## src/rtl/seg_score_display_pkg.sv

```systemverilog
// Shared constants and helpers for the seven-segment score display.
package seg_score_display_pkg;

    localparam int unsigned BCD_W = 4;

    localparam int unsigned SEG_A = 0;
    localparam int unsigned SEG_B = 1;
    localparam int unsigned SEG_C = 2;
    localparam int unsigned SEG_D = 3;
    localparam int unsigned SEG_E = 4;
    localparam int unsigned SEG_F = 5;
    localparam int unsigned SEG_G = 6;

    // Bit SEG_x set means segment x is lit; codes 10-15 are unreachable and stay dark.
    function automatic logic [6:0] seg_lut(input logic [BCD_W-1:0] d);
        case (d)
            4'd0:    seg_lut = 7'b0111111;
            4'd1:    seg_lut = 7'b0000110;
            4'd2:    seg_lut = 7'b1011011;
            4'd3:    seg_lut = 7'b1001111;
            4'd4:    seg_lut = 7'b1100110;
            4'd5:    seg_lut = 7'b1101101;
            4'd6:    seg_lut = 7'b1111101;
            4'd7:    seg_lut = 7'b0000111;
            4'd8:    seg_lut = 7'b1111111;
            4'd9:    seg_lut = 7'b1101111;
            default: seg_lut = 7'b0000000;
        endcase
    endfunction

    function automatic logic in_span(input logic [31:0] p, input logic [31:0] lo,
                                     input logic [31:0] hi);
        in_span = (p >= lo) && (p < hi);
    endfunction

endpackage

```

## src/rtl/seg_digit_cell.sv

```systemverilog
// One seven-segment glyph at a fixed origin; combinational pixel hit test.
module seg_digit_cell
    import seg_score_display_pkg::*;
#(
    parameter int unsigned HW      = 10,
    parameter int unsigned VW      = 10,
    parameter int unsigned X0      = 0,
    parameter int unsigned Y0      = 0,
    parameter int unsigned SEG_LEN = 20,
    parameter int unsigned SEG_THK = 4
) (
    input  logic [HW-1:0]    count_h,
    input  logic [VW-1:0]    count_v,
    input  logic [BCD_W-1:0] digit,
    input  logic             blank,
    output logic             hit
);

    localparam int unsigned XA = X0 + SEG_THK;
    localparam int unsigned XB = X0 + SEG_THK + SEG_LEN;
    localparam int unsigned XC = X0 + 2 * SEG_THK + SEG_LEN;
    localparam int unsigned YB = Y0 + SEG_THK;
    localparam int unsigned YC = Y0 + SEG_THK + SEG_LEN;
    localparam int unsigned YD = Y0 + 2 * SEG_THK + SEG_LEN;
    localparam int unsigned YE = Y0 + 2 * SEG_THK + 2 * SEG_LEN;
    localparam int unsigned YF = Y0 + 3 * SEG_THK + 2 * SEG_LEN;

    logic [31:0] x;
    logic [31:0] y;
    logic [6:0]  segs;
    logic        col_l, col_m, col_r;
    logic        row_top, row_up, row_mid, row_lo, row_bot;

    // Compare at 32 bits so coordinates past the counter range cannot alias.
    always_comb begin
        x       = 32'(count_h);
        y       = 32'(count_v);
        segs    = seg_lut(digit);
        col_l   = in_span(x, X0, XA);
        col_m   = in_span(x, XA, XB);
        col_r   = in_span(x, XB, XC);
        row_top = in_span(y, Y0, YB);
        row_up  = in_span(y, YB, YC);
        row_mid = in_span(y, YC, YD);
        row_lo  = in_span(y, YD, YE);
        row_bot = in_span(y, YE, YF);
        hit = !blank && (
              (segs[SEG_A] && col_m && row_top) ||
              (segs[SEG_B] && col_r && row_up)  ||
              (segs[SEG_C] && col_r && row_lo)  ||
              (segs[SEG_D] && col_m && row_bot) ||
              (segs[SEG_E] && col_l && row_lo)  ||
              (segs[SEG_F] && col_l && row_up)  ||
              (segs[SEG_G] && col_m && row_mid));
    end

endmodule

```

## src/rtl/seg_score_display.sv

```systemverilog
// N-digit BCD score counter rendered as seven-segment glyphs from the VGA pixel counters.
module seg_score_display
    import seg_score_display_pkg::*;
#(
    parameter int unsigned H_TOT        = 800,
    parameter int unsigned V_TOT        = 525,
    parameter int unsigned POS_X        = 16,
    parameter int unsigned POS_Y        = 16,
    parameter int unsigned N_DIGITS     = 3,
    parameter int unsigned SEG_LEN      = 20,
    parameter int unsigned SEG_THK      = 4,
    parameter int unsigned DIGIT_GAP    = 8,
    parameter int unsigned LZ_BLANK     = 1,
    parameter int unsigned BLINK_FRAMES = 16
) (
    input  logic                        iClk,
    input  logic                        iRstN,
    input  logic [$clog2(H_TOT)-1:0]    iCountH,
    input  logic [$clog2(V_TOT)-1:0]    iCountV,
    input  logic                        iFrameTick,
    input  logic                        iIncr,
    input  logic                        iClear,
    input  logic                        iEnable,
    output logic                        oDraw,
    output logic [BCD_W*N_DIGITS-1:0]   oScore,
    output logic                        oMaxed
);

    localparam int unsigned HW    = $clog2(H_TOT);
    localparam int unsigned VW    = $clog2(V_TOT);
    localparam int unsigned SW    = BCD_W * N_DIGITS;
    localparam int unsigned DIG_W = SEG_LEN + 2 * SEG_THK;
    localparam int unsigned BF_W  = $clog2(BLINK_FRAMES + 1);
    localparam int unsigned BW    = (BF_W < 3) ? 3 : BF_W;

    logic [SW-1:0]       score;
    logic [SW-1:0]       disp_score;
    logic [BW-1:0]       blink_cnt;
    logic                maxed;
    logic                draw;
    logic [SW-1:0]       score_inc;
    logic                all_nines;
    logic                carry;
    logic [BCD_W-1:0]    nib;
    logic                accept;
    logic                suppress;
    logic                zero_run;
    logic [N_DIGITS-1:0] blank;
    logic [N_DIGITS-1:0] hit;

    // BCD ripple increment; nibble 0 (bits [3:0]) is the least significant digit.
    always_comb begin
        score_inc = score;
        carry     = 1'b1;
        all_nines = 1'b1;
        nib       = '0;
        for (int unsigned i = 0; i < N_DIGITS; i++) begin
            nib = score[i*BCD_W +: BCD_W];
            if (carry) begin
                if (nib == 4'd9) begin
                    nib = '0;
                end else begin
                    nib   = nib + 4'd1;
                    carry = 1'b0;
                end
            end
            score_inc[i*BCD_W +: BCD_W] = nib;
            if (nib != 4'd9) all_nines = 1'b0;
        end
    end

    assign accept   = iIncr && !iClear && !maxed;
    assign suppress = (blink_cnt != '0) && blink_cnt[2];

    always_ff @(posedge iClk or negedge iRstN) begin
        if (!iRstN) begin
            score      <= '0;
            maxed      <= 1'b0;
            disp_score <= '0;
            blink_cnt  <= '0;
        end else begin
            if (iClear) begin
                score <= '0;
                maxed <= 1'b0;
            end else if (accept) begin
                score <= score_inc;
                maxed <= all_nines;
            end
            if (iFrameTick) disp_score <= score;
            if (accept) begin
                blink_cnt <= BW'(BLINK_FRAMES);
            end else if (iFrameTick && blink_cnt != '0) begin
                blink_cnt <= blink_cnt - BW'(1);
            end
        end
    end

    // Digit k (k = 0 leftmost) is blank while it and every digit to its left are zero.
    always_comb begin
        zero_run = 1'b1;
        blank    = '0;
        for (int unsigned k = 0; k < N_DIGITS; k++) begin
            zero_run = zero_run && (disp_score[BCD_W*(N_DIGITS-1-k) +: BCD_W] == 4'd0);
            blank[k] = (LZ_BLANK != 0) && (k + 1 < N_DIGITS) && zero_run;
        end
    end

    for (genvar k = 0; k < int'(N_DIGITS); k++) begin : g_digit
        seg_digit_cell #(
            .HW      (HW),
            .VW      (VW),
            .X0      (POS_X + k * (DIG_W + DIGIT_GAP)),
            .Y0      (POS_Y),
            .SEG_LEN (SEG_LEN),
            .SEG_THK (SEG_THK)
        ) u_cell (
            .count_h (iCountH),
            .count_v (iCountV),
            .digit   (disp_score[BCD_W*(N_DIGITS-1-k) +: BCD_W]),
            .blank   (blank[k]),
            .hit     (hit[k])
        );
    end

    always_ff @(posedge iClk or negedge iRstN) begin
        if (!iRstN) begin
            draw <= 1'b0;
        end else begin
            draw <= iEnable && (|hit) && !suppress;
        end
    end

    assign oDraw  = draw;
    assign oScore = score;
    assign oMaxed = maxed;

endmodule

```

## config.mk

```make
export PLATFORM = asap7
export DESIGN_NAME = seg_score_display
export DESIGN_NICKNAME = d
export VERILOG_FILES = /design/src/rtl/seg_score_display_pkg.sv /design/src/rtl/seg_digit_cell.sv /design/src/rtl/seg_score_display.sv
export SDC_FILE = /design/constraint.sdc
export NUM_CORES = 1
export LEC_CHECK = 0
export ABC_AREA = 0
export BUFFER_PORTS_ARGS = -buffer_cell BUFx2_ASAP7_75t_R
export CAP_MARGIN = 20
export CORE_MARGIN = 2
export CORE_UTILIZATION = 40
export CORNER = TC
export CTS_BUF_LIST = BUFx8_ASAP7_75t_R
export DETAILED_ROUTE_END_ITERATION = 16
export PLACE_DENSITY = 0.66
export SYNTH_ARGS = -nofsm -noshare
export SYNTH_HDL_FRONTEND = slang
export SYNTH_SLANG_ARGS = --single-unit
```

## constraint.sdc

```tcl
# times in ps, capacitances in fF
create_clock -name iClk -period 390 [get_ports iClk]
set_input_delay 39 -clock iClk [delete_from_list [all_inputs] [get_ports iClk]]
set_output_delay 39 -clock iClk [all_outputs]
set_load 2 [all_outputs]
```

==> run summary <==
Status = finished, final reports clean
Global-route wire length before repair = 1.19 mm
Filler cells = 489
Row cnt = 34
Wire length on M2 = 291 microns
Diodes inserted = 0
Cell repeated most along the worst path = OR4x1
Largest net degree at the start of global routing = 32
Area Overhead vs Synth = 16.6%
Worst R2R Path Depth = 6
Post-synthesis cell type count = 33
RR Startpoint = oScore[2]$_DFFE_PN0P_
Finished Cell Area = 42.8 sq um
Clk buf depth = 2
Crit path cell chain = INVx1, OR5x1, OR4x1, OR4x1, AO221x1, OAI21x1
DRC = 0
Core Area = 87.2 sq um
Critical Path Source Type = flop
Xor/xnor share of the synthesized area = 0.0350
Setup TNS = 0 ps
M4 wire len = 70 microns
Main combinational cell family by area after synthesis = simple AND/OR/NAND/NOR gates
CTS Hold Bufs = 0
Slowest stage cell, crit path = DFFASRHQNx1
Number of H-tree levels = 2
Seq cells post-synth = 31
Post-DP Area = 41.6 sq um
Post-Syn Area = 36.7 sq um
Top routing layer in use = M5
Hold Path Depth = 2
Hold Slack = 8.63 ps
Peak supply drop = 1.67 mV
CTS Sinks = 31
PD cells = 5670 nW/um^2
Bufs and invs on worst path = 1
Critical Path Source = oScore[2]$_DFFE_PN0P_
Vias per cell = 6.74
WP depth = 6
Ys flop type = DFFASRHQNx1
Critical path fanouts, max = 6
DRT iter0 DRCs = 124
Final Cycle Share = 0.853
Total power = 243 uW
TritonRoute pass-1 iters = 4
FF-to-FF setup slack = 57 ps
Antenna viol nets, final = 0
Clk Latency, worst-skew pair = 47 ps
Routability cong. = 0.548
Worst rel slew slack = 0.576
Setup CP Type = flop to flop
Total global-route track usage = 0.0480
Synthesized area per cell = 0.121 sq um
Ports = 40
Post-Syn Instances = 303
Leak Pwr = 31.4 nW
Die height = 13.6 microns
CP delay by family, top = simple AND/OR/NAND/NOR gates
M3 WL post-DR = 338 microns
CTS resizes = 0
Wire length per cell = 1.68 microns
RSZ-0062 raised after global routing = no
I/O Buffers = 35
Final setup viols = 0
Die X = 13.6 microns
CTS tree = done
CP Capture Type = flop
Starting density of the core = 0.421
Min-delay worst type = primary input to flop
Max stage delay on crit path = 79 ps
Simple-Gate Fraction of Synth Area = 0.288
Die area = 184 sq um
Util after Layout = 0.490
Clock Tree Root = BUFx8
Top achievable clock speed = 3.01 GHz
GRT Residual Overflow = 0
Worst-path clk slew = 14 ps
Post-DP HPWL = 571 microns
Via count = 2,906
Area leader, netlist = DFFASRHQNx1
Shortest period the worst path allows = 333 ps
Maxcap violations = 0
Drt total wl = 725 microns
Most frequent cells in the layout = 44 x INVx1, 35 x BUFx2, 31 x DFFASRHQNx1, 31 x TIEHIx1, 30 x OA21x2
Nets = 388
Post-synth top area share = 0.320
Share of cells above drive strength 1 = 0.322
Synth Warn # = 1
CP Data Required Time = 417 ps
Adder-Cell Fraction of Synth Area = 0
Reg-to-reg endpoint = oMaxed$_DFFE_PN0P_
CTS buffer count = 5
Vias in the first global route = 2,639
Hold Vio Cnt, Final = 0
Register area share after synthesis = 0.320
Slew @ Worst Pin = 136 ps
Critical Path AT = 360 ps
Most common cell after layout, fill and taps aside = INVx1
Critical Path End = oMaxed$_DFFE_PN0P_
Fraction of registers with async set or reset after synthesis = 1.00
Post-CTS Setup Repair Bufs = 0
Synth area leaders = DFFASRHQNx1 32%, OA21x2 8.3%, AO21x1 6.0%, OR3x1 5.5%, INVx1 5.2%
Final Max Slew Viols = 0
Compound-Gate Fraction of Synth Area = 0.273
Setup Skew = 2.18 ps
## sequential cells by signal, indices dropped and copies added (netlist names)
signal      count
oScore         12
disp_score     12
blink_cnt       5
oDraw           1
oMaxed          1
## worst min-delay path by stage
stage	startpoint	end	slack, ps
4_1_cts	iClear	oMaxed$_DFFE_PN0P_	8
6_report	iClear	oMaxed$_DFFE_PN0P_	9
3_3_place_gp	blink_cnt[4]$_DFFE_PN0P_	blink_cnt[4]$_DFFE_PN0P_	57
5_1_grt	iClear	oMaxed$_DFFE_PN0P_	7
3_5_place_dp	blink_cnt[4]$_DFFE_PN0P_	blink_cnt[4]$_DFFE_PN0P_	57
2_1_floorplan	iRstN	blink_cnt[0]$_DFFE_PN0P_	18
## through the flow
step	instances	setup slack, ps
floorplan	333	69.1
detailed placement	423	52.4
finish	431	57.4
global route	431	50.2
CTS	431	60.0
global placement	423	52.4
## cells by family (layout without fill, tap and decap cells)
family,count (synthesis),count (layout)
AO/OA/AOI/OAI,89,89
XOR/XNOR,8,8
flip-flops,31,31
buffers and inverters,59,89
AND/OR/NAND/NOR,115,115
other,1,31
## synthesized netlist by cell type (3+ instances only)
master	instances
OA211x2	4
XOR2x2	3
OR3x1	23
AO221x1	6
NOR2x1	10
AOI21x1	6
NAND2x1	21
OA21x2	30
BUFx2	14
AND5x1	5
OAI22x1	3
AND3x1	10
DFFASRHQNx1	31
OR4x1	12
AND2x2	16
OR5x1	4
OR2x2	8
INVx1	44
AO21x1	25
AND4x1	6
XNOR2x2	5
## routing by layer
layer	vias up	global-route usage
M1	1161	-
M2	1575	0.107
M3	150	0.0908
M4	20	0.0209
M5	0	0.0160
M6	0	0
M7	-	0
## final cells by class
type,count,area (sq um),area share
tap,68,1.98,0.0463
clock buffer,6,1.05,0.0245
sequential,31,11.8,0.275
multi-input combinational,212,21.9,0.511
clock inverter,2,0.131,0.00307
timing repair buffer,37,2.73,0.0637
tie,31,1.36,0.0317
inverter,44,1.92,0.0450
## where the power goes
group / internal [mW] / switching [mW]
combinational: 0.0345 / 0.0307
sequential: 0.0769 / 0.0127
clock: 0.0536 / 0.0341
total: 0.165 / 0.0776
No activity file was read; power rests on OpenSTA's default activity.
